This design was run with a modified .lib file in place of the original IHP SG13G2 PDK's. Gate delays, capacitances and power were changed (see the excerpt below), so these are not the results of the original IHP SG13G2. The PDK's .lef, .gds and wire RC files are unchanged.

$ cat src/rtl/sc_sched_pkg.sv
// rtl/sc_sched_pkg.sv - shared types and widths for the SC job scheduler
package sc_sched_pkg;

    typedef enum logic [1:0] {
        IDLE  = 2'd0,
        CLEAR = 2'd1,
        RUN   = 2'd2,
        RESP  = 2'd3
    } sched_state_e;

    localparam int NUM_W     = 6;
    localparam int NUM_LANES = 8;
    localparam int OPS_W     = NUM_W * NUM_LANES;
    localparam int RES_W     = 9;

endpackage

$ cat src/rtl/sc_rr_arbiter.sv
// rtl/sc_rr_arbiter.sv - combinational round-robin pick starting at a pointer
module sc_rr_arbiter
    import sc_sched_pkg::*;
#(
    parameter int  NREQ = 4,
    localparam int IDW  = (NREQ > 1) ? $clog2(NREQ) : 1
) (
    input  logic [NREQ-1:0] i_req,
    input  logic [IDW-1:0]  i_ptr,
    output logic [NREQ-1:0] o_grant,
    output logic [IDW-1:0]  o_idx,
    output logic            o_any
);

    logic [2*NREQ-1:0] w_rot;
    logic [IDW-1:0]    w_off;
    logic [IDW:0]      w_sum;

    // Rotating the doubled vector puts the pointer position at bit 0.
    assign w_rot = {i_req, i_req} >> i_ptr;
    assign o_any = |i_req;

    always_comb begin
        w_off = '0;
        for (int k = NREQ - 1; k >= 0; k--) begin
            if (w_rot[k]) begin
                w_off = IDW'(k);
            end
        end
        w_sum = {1'b0, i_ptr} + {1'b0, w_off};
        if (w_sum >= (IDW + 1)'(NREQ)) begin
            w_sum = w_sum - (IDW + 1)'(NREQ);
        end
        o_idx   = w_sum[IDW-1:0];
        o_grant = '0;
        if (o_any) begin
            o_grant[o_idx] = 1'b1;
        end
    end

endmodule

$ cat src/rtl/sc_job_sched.sv
// rtl/sc_job_sched.sv - shares one SC datapath among NREQ requesters, round-robin
module sc_job_sched
    import sc_sched_pkg::*;
#(
    parameter int  NREQ       = 4,
    parameter int  TIMEOUT    = 1023,
    parameter int  CLR_CYCLES = 2,
    localparam int IDW        = (NREQ > 1) ? $clog2(NREQ) : 1
) (
    input  logic                  clk,
    input  logic                  rst,
    input  logic [NREQ-1:0]       req_valid,
    output logic [NREQ-1:0]       req_ready,
    input  logic [NREQ*OPS_W-1:0] req_nums,
    output logic                  resp_valid,
    input  logic                  resp_ready,
    output logic [IDW-1:0]        resp_id,
    output logic [RES_W-1:0]      resp_result,
    output logic                  resp_timeout,
    output logic                  busy,
    output logic                  dp_clr_n,
    output logic                  dp_en_in,
    output logic [OPS_W-1:0]      dp_nums,
    input  logic                  dp_en_out,
    input  logic [RES_W-1:0]      dp_result
);

    localparam int CNT_MAX = (TIMEOUT > CLR_CYCLES) ? TIMEOUT : CLR_CYCLES;
    localparam int CNT_W   = $clog2(CNT_MAX + 1);
    localparam logic [CNT_W-1:0] CNT_TO_LAST  = CNT_W'(TIMEOUT - 1);
    localparam logic [CNT_W-1:0] CNT_CLR_LAST = CNT_W'(CLR_CYCLES);

    sched_state_e     r_state, w_state_nxt;
    logic [CNT_W-1:0] r_cnt, w_cnt_nxt;
    logic [IDW-1:0]   r_ptr, w_ptr_nxt;
    logic [IDW-1:0]   r_job_id, w_job_id_nxt;
    logic [NREQ-1:0]  r_req_ready, w_req_ready_nxt;
    logic             r_resp_valid, w_resp_valid_nxt;
    logic [IDW-1:0]   r_resp_id, w_resp_id_nxt;
    logic [RES_W-1:0] r_resp_result, w_resp_result_nxt;
    logic             r_resp_timeout, w_resp_timeout_nxt;
    logic             r_busy;
    logic             r_dp_clr_n, w_dp_clr_n_nxt;
    logic             r_dp_en_in, w_dp_en_in_nxt;
    logic [OPS_W-1:0] r_dp_nums, w_dp_nums_nxt;

    logic [NREQ-1:0]  w_grant;
    logic [IDW-1:0]   w_gidx;
    logic             w_any;
    logic [OPS_W-1:0] w_sel_nums;

    sc_rr_arbiter #(.NREQ(NREQ)) u_arb (
        .i_req   (req_valid),
        .i_ptr   (r_ptr),
        .o_grant (w_grant),
        .o_idx   (w_gidx),
        .o_any   (w_any)
    );

    always_comb begin
        w_sel_nums = '0;
        for (int i = 0; i < NREQ; i++) begin
            if (w_gidx == IDW'(i)) begin
                w_sel_nums = req_nums[i*OPS_W +: OPS_W];
            end
        end
    end

    // The CLEAR count starts at 0 in the accept cycle, so dp_clr_n is low for counts 1..CLR_CYCLES.
    always_comb begin
        w_state_nxt        = r_state;
        w_cnt_nxt          = r_cnt;
        w_ptr_nxt          = r_ptr;
        w_job_id_nxt       = r_job_id;
        w_req_ready_nxt    = '0;
        w_resp_valid_nxt   = 1'b0;
        w_resp_id_nxt      = r_resp_id;
        w_resp_result_nxt  = r_resp_result;
        w_resp_timeout_nxt = r_resp_timeout;
        w_dp_clr_n_nxt     = 1'b1;
        w_dp_en_in_nxt     = 1'b0;
        w_dp_nums_nxt      = r_dp_nums;
        case (r_state)
            IDLE: begin
                if (w_any) begin
                    w_req_ready_nxt = w_grant;
                    w_dp_nums_nxt   = w_sel_nums;
                    w_job_id_nxt    = w_gidx;
                    w_ptr_nxt       = (w_gidx == IDW'(NREQ - 1)) ? '0 : w_gidx + IDW'(1);
                    w_cnt_nxt       = '0;
                    w_state_nxt     = CLEAR;
                end
            end
            CLEAR: begin
                if (r_cnt == CNT_CLR_LAST) begin
                    w_cnt_nxt      = '0;
                    w_dp_en_in_nxt = 1'b1;
                    w_state_nxt    = RUN;
                end else begin
                    w_cnt_nxt      = r_cnt + CNT_W'(1);
                    w_dp_clr_n_nxt = 1'b0;
                end
            end
            RUN: begin
                if (dp_en_out) begin
                    w_resp_result_nxt  = dp_result;
                    w_resp_timeout_nxt = 1'b0;
                    w_resp_id_nxt      = r_job_id;
                    w_resp_valid_nxt   = 1'b1;
                    w_state_nxt        = RESP;
                end else if (r_cnt == CNT_TO_LAST) begin
                    w_resp_result_nxt  = '0;
                    w_resp_timeout_nxt = 1'b1;
                    w_resp_id_nxt      = r_job_id;
                    w_resp_valid_nxt   = 1'b1;
                    w_state_nxt        = RESP;
                end else begin
                    w_cnt_nxt      = r_cnt + CNT_W'(1);
                    w_dp_en_in_nxt = 1'b1;
                end
            end
            RESP: begin
                if (resp_ready) begin
                    w_state_nxt = IDLE;
                end else begin
                    w_resp_valid_nxt = 1'b1;
                end
            end
            default: w_state_nxt = IDLE;
        endcase
    end

    always_ff @(posedge clk or negedge rst) begin
        if (!rst) begin
            r_state        <= IDLE;
            r_cnt          <= '0;
            r_ptr          <= '0;
            r_job_id       <= '0;
            r_req_ready    <= '0;
            r_resp_valid   <= 1'b0;
            r_resp_id      <= '0;
            r_resp_result  <= '0;
            r_resp_timeout <= 1'b0;
            r_busy         <= 1'b0;
            r_dp_clr_n     <= 1'b0;
            r_dp_en_in     <= 1'b0;
            r_dp_nums      <= '0;
        end else begin
            r_state        <= w_state_nxt;
            r_cnt          <= w_cnt_nxt;
            r_ptr          <= w_ptr_nxt;
            r_job_id       <= w_job_id_nxt;
            r_req_ready    <= w_req_ready_nxt;
            r_resp_valid   <= w_resp_valid_nxt;
            r_resp_id      <= w_resp_id_nxt;
            r_resp_result  <= w_resp_result_nxt;
            r_resp_timeout <= w_resp_timeout_nxt;
            r_busy         <= (w_state_nxt != IDLE);
            r_dp_clr_n     <= w_dp_clr_n_nxt;
            r_dp_en_in     <= w_dp_en_in_nxt;
            r_dp_nums      <= w_dp_nums_nxt;
        end
    end

    assign req_ready    = r_req_ready;
    assign resp_valid   = r_resp_valid;
    assign resp_id      = r_resp_id;
    assign resp_result  = r_resp_result;
    assign resp_timeout = r_resp_timeout;
    assign busy         = r_busy;
    assign dp_clr_n     = r_dp_clr_n;
    assign dp_en_in     = r_dp_en_in;
    assign dp_nums      = r_dp_nums;

endmodule

$ cat config.mk
export PLATFORM = ihp-sg13g2
export DESIGN_NAME = sc_job_sched
export DESIGN_NICKNAME = d
export VERILOG_FILES = /design/src/rtl/sc_sched_pkg.sv /design/src/rtl/sc_rr_arbiter.sv /design/src/rtl/sc_job_sched.sv
export SDC_FILE = /design/constraint.sdc
export NUM_CORES = 1
export LEC_CHECK = 0
export BUFFER_PORTS_ARGS = -buffer_cell sg13g2_buf_1
export CAP_MARGIN = 25
export CELL_PAD_IN_SITES_DETAIL_PLACEMENT = 2
export CELL_PAD_IN_SITES_GLOBAL_PLACEMENT = 2
export CORE_UTILIZATION = 32
export DETAILED_ROUTE_END_ITERATION = 10
export LIB_FILES = /design/modified/sg13g2_stdcell_typ_1p20V_25C.lib
export PLACE_DENSITY_LB_ADDON = 0.1
export SLEW_MARGIN = 20
export SYNTH_ARGS = -nofsm -noshare
export SYNTH_HDL_FRONTEND = slang
export SYNTH_SLANG_ARGS = --single-unit
$ cat constraint.sdc
create_clock -name clk -period 2.23 [get_ports clk]
set_clock_uncertainty 0.05 [all_clocks]
set_input_delay 0.3345 -clock clk [delete_from_list [all_inputs] [get_ports clk]]
set_output_delay 0.3345 -clock clk [all_outputs]
set_load 0.05 [all_outputs]
$ cat ihp-sg13g2_excerpts/config.mk
# Excerpt of ihp-sg13g2/config.mk
# A value set with ?= is a default, which the design's own settings replace.
export DONT_USE_CELLS += \
sg13g2_lgcp_1 \
sg13g2_sighold \
sg13g2_slgcp_1 \
sg13g2_dfrbp_2
export CORE_MARGIN ?= 17.5
export PLACE_DENSITY ?= 0.65
export MIN_ROUTING_LAYER    ?= Metal2
export MAX_ROUTING_LAYER    ?= Metal5
$ cat ihp-sg13g2_excerpts/tech.lef
# Excerpt of ihp-sg13g2/lef/sg13g2_tech.lef
LAYER Metal2
  TYPE ROUTING ;
  DIRECTION VERTICAL ;
  PITCH 0.48 ;
  WIDTH 0.20 ;
END Metal2
LAYER Metal3
  TYPE ROUTING ;
  DIRECTION HORIZONTAL ;
  PITCH 0.42 ;
  WIDTH 0.20 ;
END Metal3
LAYER Metal4
  TYPE ROUTING ;
  DIRECTION VERTICAL ;
  PITCH 0.48 ;
  WIDTH 0.20 ;
END Metal4
LAYER Metal5
  TYPE ROUTING ;
  DIRECTION HORIZONTAL ;
  PITCH 0.42 ;
  WIDTH 0.20 ;
END Metal5
# Excerpt of ihp-sg13g2/lef/sg13g2_stdcell.lef
SITE CoreSite
  CLASS CORE ;
  SIZE 0.48 BY 3.78 ;
END CoreSite
$ cat ihp-sg13g2_excerpts/setRC.tcl
# Excerpt of ihp-sg13g2/setRC.tcl
# Resistance in kohm and capacitance in pF, per um of wire. Final timing uses extracted values instead.
set_layer_rc -layer Metal2 -resistance 2.53519E-03 -capacitance 1.69121E-04
set_layer_rc -layer Metal3 -resistance 1.54329E-03 -capacitance 1.82832E-04
set_layer_rc -layer Metal4 -resistance 6.31424E-04 -capacitance 1.66454E-04
set_layer_rc -layer Metal5 -resistance 6.84051E-04 -capacitance 8.57431E-05
set_wire_rc -signal -resistance 2.07259E-03 -capacitance 1.73072E-04
set_wire_rc -clock -resistance 2.48603E-03 -capacitance 1.44812E-04
$ cat ihp-sg13g2_excerpts/modified/cells.lib
/* Modified .lib (not the original IHP SG13G2 values) */
/* Excerpt of the modified library that the flow read. Cells: for some kinds of gate, the type with
   the most total area after synthesis of run 1. It also covers part of the worst setup path after
   synthesis of run 1. Delay tables are given for some arcs of that path, cut to the rows and
   columns near its slews and loads. Where several tables fit an arc's edges, the slowest sets its
   delay; tables that set no delay on this path are left out. The other tables are samples, cut to
   their first index points. Other cells, attributes and tables are omitted. */
/* /design/modified/sg13g2_stdcell_typ_1p20V_25C.lib (modified) */
library (sg13g2_stdcell_typ_1p20V_25C) {
  delay_model : table_lookup;
  capacitive_load_unit (1,pf);
  leakage_power_unit : "1pW";
  time_unit : "1ns";
  voltage_unit : "1V";
  input_threshold_pct_fall : 50;
  input_threshold_pct_rise : 50;
  nom_voltage : 1.2;
  output_threshold_pct_fall : 50;
  output_threshold_pct_rise : 50;
  slew_lower_threshold_pct_fall : 20;
  slew_lower_threshold_pct_rise : 20;
  slew_upper_threshold_pct_fall : 80;
  slew_upper_threshold_pct_rise : 80;
  power_lut_template (POWER_7x7ds1) {
    variable_1 : input_transition_time;
    variable_2 : total_output_net_capacitance;
  }
  lu_table_template (TIMING_DELAY_7x7ds1) {
    variable_1 : input_net_transition;
    variable_2 : total_output_net_capacitance;
  }
  power_lut_template (passive_POWER_7x1ds1) {
    variable_1 : input_transition_time;
  }
  cell (sg13g2_a221oi_1) {
    area : 14.5152;
    cell_leakage_power : 104.185;
    pin (Y) {
      direction : "output";
      function : "!((A1*A2)+(B1*B2)+C1)";
      internal_power () {
        related_pin : "C1";
        rise_power (POWER_7x7ds1) {
          index_1 ("0.0186, 0.0966");
          index_2 ("0.001, 0.0234");
          values ( \
            "0.00356643, 0.00386545", \
            "0.00342931, 0.00363675" \
          );
        }
      }
    }
    pin (A1) {
      direction : "input";
      capacitance : 0.00317421;
    }
    pin (A2) {
      direction : "input";
      capacitance : 0.00321264;
    }
    pin (B1) {
      direction : "input";
      capacitance : 0.00312925;
    }
    pin (B2) {
      direction : "input";
      capacitance : 0.00323203;
    }
    pin (C1) {
      direction : "input";
      capacitance : 0.00305581;
    }
  }
  cell (sg13g2_a22oi_1) {
    area : 10.8486;
    pin (Y) {
      direction : "output";
      function : "!((A1*A2)+(B1*B2))";
      timing () {
        related_pin : "B2";
        timing_sense : negative_unate;
        timing_type : combinational;
        when : "(A1 * !A2)";
        cell_rise (TIMING_DELAY_7x7ds1) {
          index_1 ("0.0186, 0.0966, 0.174");
          index_2 ("0.001, 0.0234");
          values ( \
            "0.027371, 0.101524", \
            "0.0429622, 0.121326", \
            "0.0528641, 0.140207" \
          );
        }
      }
    }
    pin (A1) {
      direction : "input";
      capacitance : 0.00332086;
    }
    pin (A2) {
      direction : "input";
      capacitance : 0.00331239;
    }
    pin (B1) {
      direction : "input";
      capacitance : 0.00325052;
    }
    pin (B2) {
      direction : "input";
      capacitance : 0.00322647;
    }
  }
  cell (sg13g2_and3_1) {
    area : 12.7008;
    cell_leakage_power : 189.194;
    pin (X) {
      direction : "output";
      function : "(A*B*C)";
      timing () {
        related_pin : "A";
        timing_sense : positive_unate;
        timing_type : combinational;
        cell_rise (TIMING_DELAY_7x7ds1) {
          index_1 ("0.0186, 0.0966");
          index_2 ("0.001, 0.0234");
          values ( \
            "0.0494452, 0.0910294", \
            "0.066935, 0.1088" \
          );
        }
      }
    }
    pin (A) {
      direction : "input";
      capacitance : 0.00284001;
    }
    pin (B) {
      direction : "input";
      capacitance : 0.00281614;
    }
    pin (C) {
      direction : "input";
      capacitance : 0.00282518;
    }
  }
  cell (sg13g2_buf_2) {
    area : 9.072;
    cell_leakage_power : 165.206;
    pin (X) {
      direction : "output";
      function : "A";
      timing () {
        related_pin : "A";
        timing_sense : positive_unate;
        timing_type : combinational;
        cell_fall (TIMING_DELAY_7x7ds1) {
          index_1 ("0.0186, 0.0966");
          index_2 ("0.001, 0.0468");
          values ( \
            "0.0518905, 0.104183", \
            "0.0827294, 0.136127" \
          );
        }
      }
    }
    pin (A) {
      direction : "input";
      capacitance : 0.00222637;
    }
  }
  cell (sg13g2_buf_4) {
    area : 14.5152;
    pin (X) {
      direction : "output";
      function : "A";
      timing () {
        related_pin : "A";
        timing_sense : positive_unate;
        timing_type : combinational;
        cell_rise (TIMING_DELAY_7x7ds1) {
          index_1 ("0.0186, 0.0966");
          index_2 ("0.001, 0.0936, 0.156");
          values ( \
            "0.0602333, 0.124501, 0.16192", \
            "0.0956777, 0.160951, 0.198175" \
          );
        }
      }
    }
    pin (A) {
      direction : "input";
      capacitance : 0.00314683;
    }
  }
  cell (sg13g2_dfrbpq_1) {
    area : 48.9888;
    cell_leakage_power : 418.623;
    pin (Q) {
      direction : "output";
      function : "IQ";
      timing () {
        related_pin : "CLK";
        timing_sense : non_unate;
        timing_type : rising_edge;
        cell_rise (TIMING_DELAY_7x7ds1) {
          index_1 ("0.0186, 0.0966");
          index_2 ("0.001, 0.0234, 0.039");
          values ( \
            "0.140681, 0.1994, 0.238385", \
            "0.174495, 0.233732, 0.272821" \
          );
        }
      }
    }
    pin (CLK) {
      direction : "input";
      capacitance : 0.00326822;
      internal_power () {
        rise_power (passive_POWER_7x1ds1) {
          index_1 ("0.0186, 0.0966");
          values ( \
            "0.0154655, 0.0149247" \
          );
        }
      }
    }
    pin (D) {
      direction : "input";
      capacitance : 0.00167515;
    }
    pin (RESET_B) {
      direction : "input";
      capacitance : 0.00600226;
    }
    ff (IQ,IQN) {
      clear : "RESET_B'";
      clocked_on : "CLK";
      next_state : "D";
    }
  }
  cell (sg13g2_inv_1) {
    area : 5.4432;
    cell_leakage_power : 78.754;
    pin (Y) {
      direction : "output";
      function : "!(A)";
      timing () {
        related_pin : "A";
        timing_sense : negative_unate;
        timing_type : combinational;
        cell_rise (TIMING_DELAY_7x7ds1) {
          index_1 ("0.0186, 0.0966, 0.174");
          index_2 ("0.001, 0.0234, 0.039");
          values ( \
            "0.0125445, 0.0517871, 0.0781636", \
            "0.0242984, 0.0777012, 0.105129", \
            "0.0301702, 0.0982283, 0.128855" \
          );
        }
      }
      internal_power () {
        related_pin : "A";
        rise_power (POWER_7x7ds1) {
          index_1 ("0.0186, 0.0966, 0.174");
          index_2 ("0.001, 0.0234");
          values ( \
            "0.0019587, 0.00251876", \
            "0.00195812, 0.002207", \
            "0.00219481, 0.00213514" \
          );
        }
      }
    }
    pin (A) {
      direction : "input";
      capacitance : 0.00243733;
    }
  }
  cell (sg13g2_nand3_1) {
    area : 9.072;
    cell_leakage_power : 99.3907;
    pin (Y) {
      direction : "output";
      function : "!(A*B*C)";
      timing () {
        related_pin : "C";
        timing_sense : negative_unate;
        timing_type : combinational;
        cell_fall (TIMING_DELAY_7x7ds1) {
          index_1 ("0.0186, 0.0966");
          index_2 ("0.001, 0.0234");
          values ( \
            "0.0565796, 0.190588", \
            "0.082064, 0.221525" \
          );
        }
      }
    }
    pin (A) {
      direction : "input";
      capacitance : 0.00230382;
    }
    pin (B) {
      direction : "input";
      capacitance : 0.00240759;
    }
    pin (C) {
      direction : "input";
      capacitance : 0.00238334;
    }
  }
  cell (sg13g2_nor2_1) {
    area : 7.2576;
    pin (Y) {
      direction : "output";
      function : "!(A+B)";
      timing () {
        related_pin : "A";
        timing_sense : negative_unate;
        timing_type : combinational;
        cell_fall (TIMING_DELAY_7x7ds1) {
          index_1 ("0.0186, 0.0966, 0.174");
          index_2 ("0.001, 0.0234");
          values ( \
            "0.0140823, 0.0429293", \
            "0.0288046, 0.0690183", \
            "0.0372472, 0.0888412" \
          );
        }
      }
    }
    pin (A) {
      direction : "input";
      capacitance : 0.00264539;
    }
    pin (B) {
      direction : "input";
      capacitance : 0.00253958;
    }
  }
  cell (sg13g2_nor2b_1) {
    area : 9.072;
    cell_leakage_power : 101.601;
    pin (Y) {
      direction : "output";
      function : "!(A+!B_N)";
    }
    pin (A) {
      direction : "input";
      capacitance : 0.00254343;
    }
    pin (B_N) {
      direction : "input";
      capacitance : 0.00197136;
    }
  }
  cell (sg13g2_o21ai_1) {
    area : 9.072;
    cell_leakage_power : 102.578;
    pin (Y) {
      direction : "output";
      function : "!((A1+A2)*B1)";
      timing () {
        related_pin : "A1";
        timing_sense : negative_unate;
        timing_type : combinational;
        cell_rise (TIMING_DELAY_7x7ds1) {
          index_1 ("0.0186, 0.0966, 0.174");
          index_2 ("0.001, 0.0234, 0.039");
          values ( \
            "0.0681783, 0.2281, 0.337604", \
            "0.0972553, 0.261153, 0.370945", \
            "0.116162, 0.28944, 0.399635" \
          );
        }
      }
    }
    pin (A1) {
      direction : "input";
      capacitance : 0.00380985;
    }
    pin (A2) {
      direction : "input";
      capacitance : 0.00377488;
    }
    pin (B1) {
      direction : "input";
      capacitance : 0.00362688;
    }
  }
  cell (sg13g2_or3_1) {
    area : 12.7008;
    cell_leakage_power : 95.0999;
    pin (X) {
      direction : "output";
      function : "(A+B+C)";
      timing () {
        related_pin : "A";
        timing_sense : positive_unate;
        timing_type : combinational;
        cell_rise (TIMING_DELAY_7x7ds1) {
          index_1 ("0.0186, 0.0966, 0.174");
          index_2 ("0.001, 0.0234, 0.039");
          values ( \
            "0.0497084, 0.101792, 0.135448", \
            "0.0811903, 0.133577, 0.167203", \
            "0.102594, 0.155822, 0.189418" \
          );
        }
      }
    }
    pin (A) {
      direction : "input";
      capacitance : 0.00217915;
    }
    pin (B) {
      direction : "input";
      capacitance : 0.00212321;
    }
    pin (C) {
      direction : "input";
      capacitance : 0.00201859;
    }
  }
  cell (sg13g2_xnor2_1) {
    area : 14.5152;
    cell_leakage_power : 200.61;
    pin (Y) {
      direction : "output";
      function : "!(A^B)";
      timing () {
        related_pin : "A";
        timing_sense : non_unate;
        timing_type : combinational;
        cell_rise (TIMING_DELAY_7x7ds1) {
          index_1 ("0.0186, 0.0966");
          index_2 ("0.001, 0.0234");
          values ( \
            "0.0315497, 0.108121", \
            "0.0475239, 0.126778" \
          );
        }
      }
    }
    pin (A) {
      direction : "input";
      capacitance : 0.00483474;
    }
    pin (B) {
      direction : "input";
      capacitance : 0.00437595;
    }
  }
}
# results with the modified .lib
# After elaboration in Yosys (flattened, before gate mapping)

Index checks and enable logic that the tools add are counted.

Flip-flop bits (word level): 84
Bits of input ports: 209
Output and inout bits: 68
Logic and storage cells: 82

Add/sub/neg operators: 4
Order comparisons: 3
Equal/unequal tests: 11
Shift operators: 1
Muxes and demuxes: 40
Reductions and logical operators: 10

Operator list:

| kind                                                                          | count |
|---|---|
| 48-bit 2-to-1 mux                                                             | 4 |
| 10-bit 2-to-1 mux                                                             | 4 |
| 10-bit one-hot mux with 3 select lines                                        | 1 |
| 2-bit 2-to-1 mux                                                              | 13 |
| 9-bit 2-to-1 mux                                                              | 2 |
| 10-bit by 1-bit adder with 10-bit output (second input constant)              | 1 |
| 10-bit == test (second input constant)                                        | 1 |
| 10-bit by 2-bit == test with 1-bit output (second input constant)             | 1 |
| 1-bit 2-to-1 mux                                                              | 10 |
| 2-bit == test (second input constant)                                         | 4 |
| 4-bit 2-to-1 mux                                                              | 2 |
| 2-bit one-hot mux with 4 select lines                                         | 1 |
| 8-bit by 2-bit right shift with 4-bit output                                  | 1 |
| 2-bit by 1-bit == test with 1-bit output (second input constant)              | 2 |
| 2-bit logical NOT                                                             | 2 |
| 2-bit != test (second input constant)                                         | 2 |
| 1-bit one-hot mux with 2 select lines                                         | 2 |
| 2-bit AND reduction                                                           | 2 |
| 4-bit AND reduction                                                           | 1 |
| 2-bit nonzero test                                                            | 2 |
| 4-bit OR reduction                                                            | 1 |
| 2-bit by 2-bit adder with 3-bit output                                        | 1 |
| 3-bit >= comparator (second input constant)                                   | 1 |
| 2-bit by 3-bit less-than comparator with 1-bit output (second input constant) | 1 |
| 7 further kinds                                                               | 7 |

# Depth between registers and ports, before layout

Gate-level depths: netlist of run 1.

Depth in word-level cells: 14
Gate-level depth with buffers: 10
Depth with buffers taken out: 5

# By module

A second synthesis of run 1 with hierarchy kept.

Cell total of the unflattened synthesis: 357
Area total of the unflattened synthesis: 8476.4 um^2

By module, submodules not included:

| module        | times used | cells each | area each (um^2) | seq. area each (um^2) |
|---|---|---|---|---|
| sc_job_sched  | 1          | 318        | 8075.4           | 4115.1 |
| sc_rr_arbiter | 1          | 39         | 400.9            | 0.0 |

# Worst setup path after synthesis of run 1

No wires, ideal clock.

Path kind: input to register
Start: in req_valid[0]
End: reg r_dp_nums[38] (netlist: dp_nums[38])
Setup time: 108 ps
Arrival time: 949 ps
Data required time: 2072 ps
Path slack: 1123 ps
Cell stages on the path: 10
Buffers on the path: 5
Path through: buf_4 buf_4 nor2_1 a22oi_1 nand3_1 buf_2 buf_4 buf_2 a221oi_1 a22oi_1

Longest elaborated chain between the ends: 13
Elaborated cells between the ends (all ways): 19
Classes of those cells: 2 x add/sub; 1 x order compare; 3 x eq/ne; 1 x shift; 9 x mux; 3 x reduce/logical

Ends and longest elaborated chain:

| element                                                                            | RTL line                                 | RTL |
|---|---|---|
| start, declared                                                                    | sc_job_sched.sv:12                       | `input logic [NREQ-1:0] req_valid,` |
| 8-bit by 2-bit right shift with 4-bit output                                       | sc_rr_arbiter.sv:20                      | `assign w_rot = {i_req, i_req} >> i_ptr;` |
| 2-bit 2-to-1 mux (4 in series)                                                     | sc_rr_arbiter.sv:26                      | `if (w_rot[k]) begin` |
| 2-bit by 2-bit adder with 3-bit output                                             | sc_rr_arbiter.sv:30                      | `w_sum = {1'b0, i_ptr} + {1'b0, w_off};` |
| 3-bit >= comparator or 2-bit by 1-bit subtractor with 2-bit output (tied branches) | sc_rr_arbiter.sv:31, sc_rr_arbiter.sv:32 |  |
| 2-bit 2-to-1 mux                                                                   | sc_rr_arbiter.sv:31                      | `if (w_sum >= (IDW + 1)'(NREQ)) begin` |
| 2-bit logical NOT                                                                  | sc_job_sched.sv:63                       | `if (w_gidx == IDW'(i)) begin` |
| 48-bit 2-to-1 mux (4 in series)                                                    | sc_job_sched.sv:63                       |  |
| end signal, assigned                                                               | sc_job_sched.sv:161                      | `r_dp_nums <= w_dp_nums_nxt;` |
| end, declared                                                                      | sc_job_sched.sv:45                       | `logic [OPS_W-1:0] r_dp_nums, w_dp_nums_nxt;` |

Parallel ways exist; a longest one is shown, timed or not.
A chain may end at the register's enable or synchronous reset.

# Worst setup path in the final report of run 1

Start: reg r_ptr[1]
End: reg r_dp_nums[19] (netlist: dp_nums[19])

Longest elaborated chain between the ends: 13
Elaborated cells between the ends (all ways): 17
Classes of those cells: 2 x add/sub; 1 x order compare; 3 x eq/ne; 1 x shift; 9 x mux; 1 x reduce/logical

Ends and longest elaborated chain:

| element                                                                            | RTL line                                 | RTL |
|---|---|---|
| start, declared                                                                    | sc_job_sched.sv:35                       | `logic [IDW-1:0] r_ptr, w_ptr_nxt;` |
| start signal, assigned                                                             | sc_job_sched.sv:151                      | `r_ptr <= w_ptr_nxt;` |
| 8-bit by 2-bit right shift with 4-bit output                                       | sc_rr_arbiter.sv:20                      |  |
| 2-bit 2-to-1 mux (4 in series)                                                     | sc_rr_arbiter.sv:26                      |  |
| 2-bit by 2-bit adder with 3-bit output *                                           | sc_rr_arbiter.sv:30                      |  |
| 3-bit >= comparator or 2-bit by 1-bit subtractor with 2-bit output (tied branches) | sc_rr_arbiter.sv:31, sc_rr_arbiter.sv:32 |  |
| 2-bit 2-to-1 mux *                                                                 | sc_rr_arbiter.sv:31                      |  |
| 2-bit logical NOT                                                                  | sc_job_sched.sv:63                       |  |
| 48-bit 2-to-1 mux (3 in series)                                                    | sc_job_sched.sv:63                       |  |
| 48-bit 2-to-1 mux *                                                                | sc_job_sched.sv:63                       |  |

Every way passes the cells marked *; elsewhere a longest branch is shown, timed or not.

# The excerpt's cells in the synthesized netlist of run 1

Cells by type:

| cell                          | count | total area (um^2) |
|---|---|---|
| dfrbpq_1                      | 84    | 4115.1 |
| a221oi_1                      | 50    | 725.8 |
| a22oi_1                       | 62    | 672.6 |
| inv_1                         | 118   | 642.3 |
| o21ai_1                       | 69    | 626.0 |
| and3_1                        | 49    | 622.3 |
| nand3_1                       | 55    | 499.0 |
| nor2b_1                       | 54    | 489.9 |
| buf_2                         | 31    | 281.2 |
| buf_4                         | 9     | 130.6 |
| nor2_1                        | 11    | 79.8 |
| or3_1                         | 6     | 76.2 |
| xnor2_1                       | 1     | 14.5 |
| types not in the excerpt (13) | 202   | 1774.5 |
| all cells                     | 801   | 10749.8 |

# Slew, load and delay along the worst setup path after synthesis of run 1

No wires, ideal clock.

Path kind: input to register
Arrival at the input port: 0.3345 ns

Arc by arc:

| cell     | arc     | edges        | input transition (ns) | load (pF) | arc delay (ns) |
|---|---|---|---|---|---|
| buf_4    | A -> X  | rise -> rise | 0.0000                | 0.0145    | 0.0611 |
| buf_4    | A -> X  | rise -> rise | 0.0265                | 0.0243    | 0.0800 |
| nor2_1   | A -> Y  | rise -> fall | 0.0353                | 0.0032    | 0.0202 |
| a22oi_1  | B2 -> Y | fall -> rise | 0.0135                | 0.0025    | 0.0312 |
| nand3_1  | C -> Y  | rise -> fall | 0.0344                | 0.0022    | 0.0689 |
| buf_2    | A -> X  | fall -> fall | 0.0446                | 0.0087    | 0.0710 |
| buf_4    | A -> X  | fall -> fall | 0.0236                | 0.0303    | 0.0724 |
| buf_2    | A -> X  | fall -> fall | 0.0321                | 0.0316    | 0.0923 |
| a221oi_1 | A2 -> Y | fall -> rise | 0.0512                | 0.0034    | 0.0855 |
| a22oi_1  | B1 -> Y | rise -> fall | 0.0630                | 0.0017    | 0.0319 |

Arrival time: 0.9492 ns
Data required time: 2.0720 ns
Path slack: 1.1228 ns

# results with the modified .lib
==> run_results.csv, run 1 <==
group,metric,value,unit
yosys,ys.flop_type,"dfrbpq_1",
yosys,synth_top_area_frac,0.383,
route,wl_metal3,16200,microns
clocking,cts-resized-gates,0,
clocking,postCtsSetupRepairBufs,0,
yosys,netlist_instances,801,
pwr,p_sw,3.46,mW
grt,grt_util_metal4,0.00610,
grt,busiest_layer,"Metal2",
die,ios,277,
die,rows,48,
pwr,power.share.clock,0.199,
critical_path,cp.arrival,1.48,ns
min_path,hp-start,"dp_result[7]",
grt,grt_pass1_vias,7616,
grt,grt_max_degree,17,
yosys,netlist_area,10800,sq um
yosys,syn_nets,1010,
layout,final_area,13800,sq um
critical_path,timing.rr.start,"r_ptr[1]",
pwr,share_seq_of_total_power,0.415,
layout,antenna_cells,0,
timing,fin_crit_sh,0.628,
layout,nNetsFinal,1342,
clocking,cts_root_buffer,"buf_8",
grt,grt_usage,0.102,
pwr,pwr-share-comb,0.386,
timing,timing.final.crit_period,1.40,ns
clocking,clock-sinks,84,
critical_path,crit_path_start_kind,"flip-flop",
min_path,hold_path_class,"primary input to flip-flop",
yosys,synthDistinctLibCells,26,
critical_path,worstSetupPathType,"flip-flop to flip-flop",
status,violations,"fanout limit",
yosys,synth_area_leaders,"dfrbpq_1 (38%), a221oi_1 (6.8%), a22oi_1 (6.3%)",
pwr,leakagePower,1290,nW
route,metal2Wirelength,19700,microns
status,status,"finished, violations left",
yosys,postSynthAreaPerCell,13.4,sq um
placed_design,dpl.hpwl,31100,microns
layout,stdcell_count,1143,
grt,use_metal2,0.253,
grt,antenna_found_initial,0,
die,die-area,47700,sq um
critical_path,path_max_fanout,8,
die,core,33200,sq um
timing,setup_tns,0,ns
grt,grtUsagemetal3,0.159,
yosys,synth_common_cells,"inv_1 (118), dfrbpq_1 (84), o21ai_1 (69)",
pwr,internal_power,7.03,mW
timing,drv_fanout,1,
placed_design,numPortBuffers,276,
die,die_w,218,microns
route,routed_wl,36800,microns
route,ant_nets,0,
clocking,cts_buffer_depth,2,
placed_design,place_area,12800,sq um
pwr,powerDensity,763,nW/um^2
placed_design,place.gp.congestion,0.590,
timing,slew_viol_final,0,
clocking,clk_latency,0.23,ns
yosys,yosysMostFrequentCell,"inv_1",
route,wl_metal4,954,microns
die,well_tap_count,0,
critical_path,end_kind,"flip-flop",
timing,hold_viol,0,
timing,slew_headroom,0.848,
die,start_util,0.324,
clocking,cts_tree,"done",
clocking,cts.clk_slew.worst_paths,0.02,ns
route,drc,0,
yosys,ys_seq_area_frac,0.383,
pwr,power_switching_share,0.330,
route,dr.pass1.iters,4,
clocking,hold_buffers,0,
die,die_h,218,microns
yosys,ys_warn_count,1,
timing,grt_setup_unrepaired,"false",
route,viasPerCell,5.95,
layout,syn2layout_area_growth,27.9,%
timing,setup_viol,0,
clocking,cts_made_buffers,17,
route,drtIter0Drc,268,
route,wl_per_cell,32.2,microns
timing,worstMarginPinSlew,0.381,ns
pwr,worst_ir_drop_vdd,0.0149,V
critical_path,crit_start,"r_ptr[1]",
placed_design,place_inst,1114,
yosys,synth_seq_cells,84,
grt,grt_pass1_wl,55100,microns
grt,grt_overflow_total,0,
layout,drive_above_1_share,0.0315,
critical_path,worstPathRequired,2.31,ns
yosys,yosysTopAreaCell,"dfrbpq_1",
route,vias,6806,
flow_run,cap_violations,0,
timing,fmax,714,MHz
clocking,h-tree-depth,4,
-- metal layers --
metal / vias to the layer above / share of wire
Metal5: - / 0
Metal2: 3191 / 0.53
Metal1: 3518 / -
Metal4: 0 / 0.026
Metal3: 97 / 0.44
-- cell families after synthesis --
group / share of synthesized area
AOI/OAI and AO/OA: 0.249
xor gates and xnor gates: 0.00135
buffers and inverters: 0.135
DFF: 0.383
and+or+nand+nor: 0.232
-- final cells by class --
cell class	instances	area, sq um
fill	2382	19400
timing repair buffer	396	2880
clock buffer	29	924
multi-input combinational	516	5190
sequential	84	4120
inverter	118	642
-- worst paths after layout --
| kind | to | slack (ns) | depth (start not counted) |
|---|---|---|---|
| worst max-delay path | dp_nums[19] | 0.83 | 10 |
| min in group asynchronous | r_cnt[8] | 0.40 | 1 |
| worst min-delay path | resp_result[7] | 0.17 | 3 |
| max in group asynchronous | dp_nums[42] | 1.21 | 4 |
| worst max register to register | dp_nums[19] | 0.83 | 10 |
| worst min register to register | dp_nums[33] | 0.18 | 2 |
-- flip-flops by register name, indices dropped and copies added, names as in the netlist --
signal	count
resp_timeout	1
r_state	2
r_job_id	2
req_ready	4
r_cnt	10
r_ptr	2
busy	1
resp_result	9
resp_id	2
dp_clr_n	1
dp_nums	48
dp_en_in	1
resp_valid	1
-- through the flow --
step	worst slack (ns)	hold WS, ns	power, mW	utilization
4_1_cts	0.784	0.148	10.6	0.415
5_1_grt	0.675	0.154	11.0	0.415
6_report	0.828	0.170	10.5	0.415
3_3_place_gp	0.608	0.170	8.40	0.387
2_1_floorplan	1.12	0.189	7.35	-
3_5_place_dp	0.568	0.171	8.47	0.387
-- power by group through the flow --
stage	registers (mW)	clock network, mW	logic [mW]
after floorplan	5.27	0	2.08
after global placement	4.37	0	4.03
after detailed placement	4.38	0	4.09
after CTS	4.37	2.12	4.10
after global routing	4.42	2.18	4.44
final	4.36	2.09	4.04
-- worst max-delay path, cell delays in order (launching register included) --
cell      delay [ns]
dfrbpq_1        0.16
buf_1           0.13
buf_1           0.13
o21ai_1         0.07
a22oi_1         0.08
buf_1           0.15
buf_1           0.17
buf_1           0.16
and3_1          0.09
o21ai_1         0.07
a22oi_1         0.04
-- cell usage in the layout (no fill, tap or decap), types with 8 or more instances in the layout --
master	instances
o21ai_1	69
a21oi_1	66
dfrbpq_1	84
buf_4	12
nor2b_1	54
and3_1	49
inv_1	118
nand2_1	62
a221oi_1	50
nor2_1	11
buf_16	16
nand3_1	55
a22oi_1	62
buf_1	390
nand2b_1	8
Power figures use the tool's default switching activity.
==> inputs of run 2 (changes only) <==
--- a/config.mk
+++ b/config.mk
@@ -9,7 +9,7 @@
 export CAP_MARGIN = 25
 export CELL_PAD_IN_SITES_DETAIL_PLACEMENT = 2
 export CELL_PAD_IN_SITES_GLOBAL_PLACEMENT = 2
-export CORE_UTILIZATION = 32
+export CORE_UTILIZATION = 26
 export DETAILED_ROUTE_END_ITERATION = 10
 export LIB_FILES = /design/modified/sg13g2_stdcell_typ_1p20V_25C.lib
 export PLACE_DENSITY_LB_ADDON = 0.1
==> constraint.sdc (replaced) <==
create_clock -name clk -period 1.2 [get_ports clk]
set_clock_uncertainty 0.05 [all_clocks]
set_input_delay 0.18 -clock clk [delete_from_list [all_inputs] [get_ports clk]]
set_output_delay 0.18 -clock clk [all_outputs]
set_load 0.05 [all_outputs]
# results with the modified .lib
==> run_results.csv, run 2 (synthesis gave the netlist of run 1 again) <==
group,metric,value,unit
grt,grt_usage,0.0894,
layout,antenna_cells,0,
min_path,hp-start,"dp_result[2]",
grt,grt_max_degree,17,
critical_path,crit_path_start_kind,"flip-flop",
route,drtIter0Drc,277,
route,ant_nets,0,
critical_path,cp.arrival,1.19,ns
timing,drv_fanout,1,
route,routed_wl,38800,microns
route,vias,6817,
critical_path,worstSetupPathType,"flip-flop to flip-flop",
critical_path,path_max_fanout,8,
pwr,power_switching_share,0.328,
pwr,internal_power,13.4,mW
die,rows,53,
clocking,cts_tree,"done",
route,metal2Wirelength,20000,microns
timing,fmax,899,MHz
pwr,worst_ir_drop_vdd,0.0144,V
critical_path,end_kind,"flip-flop",
clocking,cts_made_buffers,17,
timing,timing.final.crit_period,1.11,ns
timing,fin_crit_sh,0.927,
critical_path,timing.rr.start,"r_ptr[0]",
placed_design,place_inst,1140,
route,dr.pass1.iters,4,
pwr,powerDensity,1410,nW/um^2
timing,slew_viol_final,0,
grt,grt_pass1_wl,57900,microns
clocking,cts_buffer_depth,2,
placed_design,numPortBuffers,276,
grt,grt_overflow_total,0,
die,die_w,238,microns
grt,grt_pass1_vias,7813,
placed_design,dpl.hpwl,33100,microns
route,wl_per_cell,33.0,microns
timing,hold_viol,0,
layout,syn2layout_area_growth,31.6,%
pwr,share_seq_of_total_power,0.408,
placed_design,place.gp.congestion,0.566,
critical_path,worstPathRequired,1.27,ns
layout,stdcell_count,1175,
layout,n_fill_cell,3001,
die,die-area,56800,sq um
min_path,hold_path_class,"primary input to flip-flop",
die,die_h,238,microns
flow_run,cap_violations,0,
clocking,clk_latency,0.23,ns
route,wl_metal4,446,microns
clocking,clock-sinks,84,
layout,final_common_cell,"buf_1",
layout,nNetsFinal,1374,
route,wl_metal3,18300,microns
status,status,"finished, violations left",
status,violations,"fanout limit",
timing,slew_headroom,0.907,
pwr,power.share.clock,0.196,
layout,most-common-layout-cells,"buf_1 (363), inv_1 (118), dfrbpq_1 (83)",
route,drc,0,
timing,holdWs,0.0239,ns
critical_path,r2r_slack,0.09,ns
pwr,p_sw,6.52,mW
pwr,pwr-share-comb,0.396,
clocking,cts.clk_slew.worst_paths,0.02,ns
timing,worstMarginPinSlew,0.233,ns
timing,grt_setup_unrepaired,"false",
route,viasPerCell,5.80,
die,core,40700,sq um
clocking,h-tree-depth,4,
timing,setup_viol,0,
clocking,cts_root_buffer,"buf_8",
pwr,leakagePower,1760,nW
die,start_util,0.264,
grt,antenna_found_initial,0,
die,well_tap_count,0,
critical_path,crit_start,"r_ptr[0]",
die,ios,277,
layout,drive_above_1_share,0.0774,
layout,largest_reg_flops,48,
run 2: path summary, 6_finish.rpt:
check / to / cells past startpoint
worst min-delay path: resp_result[2] / 3
worst max register to register: dp_nums[34] / 9
min in group asynchronous: dp_nums[10] / 2
worst min register to register: resp_timeout / 2
max in group asynchronous: dp_nums[24] / 3
worst max-delay path: dp_nums[34] / 9
run 2: area by class of cell:
cell class | count | area, sq um | share of cell area
repair buffers | 428 | 3280 | 0.232
multi-input cells | 516 | 5190 | 0.367
clock buffers | 29 | 924 | 0.0652
inverters | 118 | 642 | 0.0454
flip-flops and latches | 84 | 4120 | 0.291
run 2: worst max-delay path: stages, from the launching register on:
cell and delay [ns]:
dfrbpq_1 0.21, buf_1 0.11, nand2_1 0.07, a22oi_1 0.06, o21ai_1 0.07, buf_2 0.08
buf_2 0.10, buf_2 0.12, a221oi_1 0.09, a22oi_1 0.04
run 2: per-layer routing:
metal | vias up | global-route usage | share of wire
Metal1 | 3584 | - | -
Metal2 | 3172 | 0.212 | 0.52
Metal3 | 61 | 0.151 | 0.47
Metal4 | 0 | 0 | 0.011
Metal5 | - | 0 | 0
run 2: power groups by stage:
stage	Sequential [mW]	Combinational (mW)	Clock, mW
2_1_floorplan	9.79	3.87	0
4_1_cts	8.14	7.93	3.96
6_report	8.12	7.88	3.90
5_1_grt	8.23	8.65	4.07
3_3_place_gp	8.16	7.82	0
3_5_place_dp	8.16	7.92	0
run 2: metrics by stage:
step           TNS (ns)  utilization  setup slack (ns)  instance area, sq um  power [mW]
2_1_floorplan         0            -             0.247                 10800        13.7
3_5_place_dp     -0.135        0.322           -0.0278                 13100        16.1
5_1_grt               0        0.348           0.00155                 14200        21.0
3_3_place_gp          0        0.322            0.0257                 13100        16.0
4_1_cts               0        0.347           0.00840                 14100        20.0
6_report              0        0.348            0.0870                 14200        19.9
run 2: repair_timing:
action                     in CTS  in global routing
resized for setup               0                 13
hold buffers                    5                  0
hold endpoints to repair        5                  0
setup buffers                   0                  1
setup endpoints to repair       0                 47
==> inputs of run 3 (changes only) <==
--- a/config.mk
+++ b/config.mk
@@ -12,7 +12,8 @@
 export CORE_UTILIZATION = 26
 export DETAILED_ROUTE_END_ITERATION = 10
 export LIB_FILES = /design/modified/sg13g2_stdcell_typ_1p20V_25C.lib
-export PLACE_DENSITY_LB_ADDON = 0.1
+export PLACE_DENSITY = 0.84
+export SETUP_SLACK_MARGIN = 0.1
 export SLEW_MARGIN = 20
 export SYNTH_ARGS = -nofsm -noshare
 export SYNTH_HDL_FRONTEND = slang
# results with the modified .lib
==> run_results.csv, run 3 (synthesis gave the netlist of run 1 again) <==
group,metric,value,unit
critical_path,cp_slowest_cell,"dfrbpq_2",
layout,nNetsFinal,1384,
grt,grt_overflow_total,0,
min_path,hold_path_class,"primary input to flip-flop",
layout,final_util,0.354,
die,start_util,0.264,
die,die-area,56800,sq um
placed_design,place.gp.congestion,0.598,
critical_path,timing.rr.start,"r_ptr[1]",
placed_design,place_area,13100,sq um
timing,slew_viol_final,0,
critical_path,cp.arrival,1.13,ns
placed_design,dpl.hpwl,33100,microns
die,die_w,238,microns
status,status,"finished, violations left",
die,die_h,238,microns
critical_path,worstPathRequired,1.27,ns
layout,stdcell_count,1185,
critical_path,crit_path_start_kind,"flip-flop",
route,routed_wl,39600,microns
die,ios,277,
timing,timing.final.crit_period,1.06,ns
clocking,cts_made_buffers,17,
critical_path,critPathTopFamily,"buffers and inverters",
grt,grt_max_degree,17,
critical_path,reg2reg_depth,9,
timing,fmax,948,MHz
grt,grt_usage,0.0903,
layout,syn2layout_area_growth,34.1,%
die,well_tap_count,0,
clocking,cts_buffer_depth,2,
grt,grt_pass1_vias,7689,
timing,grt_setup_unrepaired,"true",
clocking,clk_latency,0.23,ns
die,core,40700,sq um
timing,fin_crit_sh,0.879,
route,ant_nets,0,
status,violations,"fanout limit",
layout,most-common-layout-cells,"buf_1 (367), inv_1 (118), dfrbpq_1 (82)",
route,drc,0,
timing,setup_viol,0,
timing,holdWs,0.0220,ns
critical_path,path_max_fanout,8,
critical_path,r2r-end,"dp_nums[3]",
min_path,hp-start,"dp_result[7]",
timing,worstMarginPinSlew,0.241,ns
clocking,cts_root_buffer,"buf_8",
layout,largest_reg_flops,48,
placed_design,place_ws,-0.0747,ns
flow_run,cap_violations,0,
route,viasPerCell,5.88,
critical_path,end_kind,"flip-flop",
pwr,design_power_total,20.4,mW
timing,hold_viol,0,
critical_path,crit_path_cell_trace,"buf_8 -> o21ai_1 -> a22oi_1 -> buf_2 -> buf_1 -> buf_4 -> and3_1 -> o21ai_1 -> a22oi_1",
pwr,leakagePower,1760,nW
die,rows,53,
route,drtIter0Drc,325,
grt,grt_pass1_wl,58700,microns
timing,setup_slack,0.145,ns
clocking,clock-sinks,84,
placed_design,place_inst,1147,
route,vias,6966,
pwr,powerDensity,1420,nW/um^2
critical_path,cpPeakStageDelay,0.21,ns
timing,setup_tns,0,ns
route,dr.pass1.iters,4,
layout,final_area,14400,sq um
route,wl_per_cell,33.4,microns
layout,antenna_cells,0,
placed_design,numPortBuffers,276,
timing,drv_fanout,1,
clocking,cts_tree,"done",
timing,slew_headroom,0.904,
critical_path,worstSetupPathType,"flip-flop to flip-flop",
layout,drive_above_1_share,0.0861,
critical_path,r2r_slack,0.14,ns
grt,antenna_found_initial,0,
critical_path,cp_num_buf_inv,4,
clocking,h-tree-depth,4,
pwr,worst_ir_drop_vdd,0.0315,V
min_path,holdPathStages,3,
clocking,cts.clk_slew.worst_paths,0.02,ns
layout,final_common_cell,"buf_1",
min_path,hold_end,"resp_result[7]",
## run 3: cell types whose count changed in the layout (fill, tap and decap cells not counted), sizes merged
| cell | change |
|---|---|
| buf | +13 |
| dlygate4sd3 | -3 |
## run 3: layout make-up
cell class	instances	area [sq um]
multi-input combinational	516	5190
clock buffer	29	924
fill	2932	26300
timing repair buffer	438	3540
inverter	118	642
sequential	84	4120
## run 3: timing repair
item | in CTS | in global routing
gates resized for setup | 15 | 47
hold endpoints to repair | 2 | 0
setup endpoints to repair | 50 | 51
hold buffers | 2 | 0
pin swaps | 1 | 6
setup buffers | 2 | 5
## run 3: per-layer routing
layer	track usage	wire, microns
Metal2	0.217	20500
Metal3	0.151	18500
Metal4	0	622
Metal5	0	0
## run 3: worst max path at each step
stage	from	to	slack, ns	cells past startpoint
finish	r_ptr[1]	dp_nums[3]	0.14	9
global route	r_ptr[0]	dp_nums[44]	0.07	9
global placement	req_valid[3]	dp_nums[38]	-0.04	8
floorplan	req_valid[0]	dp_nums[38]	0.25	10
CTS	r_ptr[1]	dp_nums[37]	0.10	9
detailed placement	req_valid[3]	dp_nums[38]	-0.07	8
## run 3: worst register-to-register path: cells and delay by family, from the launching register on
family | cells | stage delay (ns)
AOI/OAI and AO/OA | 4 | 0.25
buffers and inverters | 4 | 0.36
DFF | 1 | 0.21
and+or+nand+nor | 1 | 0.07
## run 3: power by group
part	internal [mW]	total [mW]	switching, mW
Clock	2.88	3.88	1.00
Sequential	7.74	8.17	0.430
Combinational	3.14	8.38	5.24
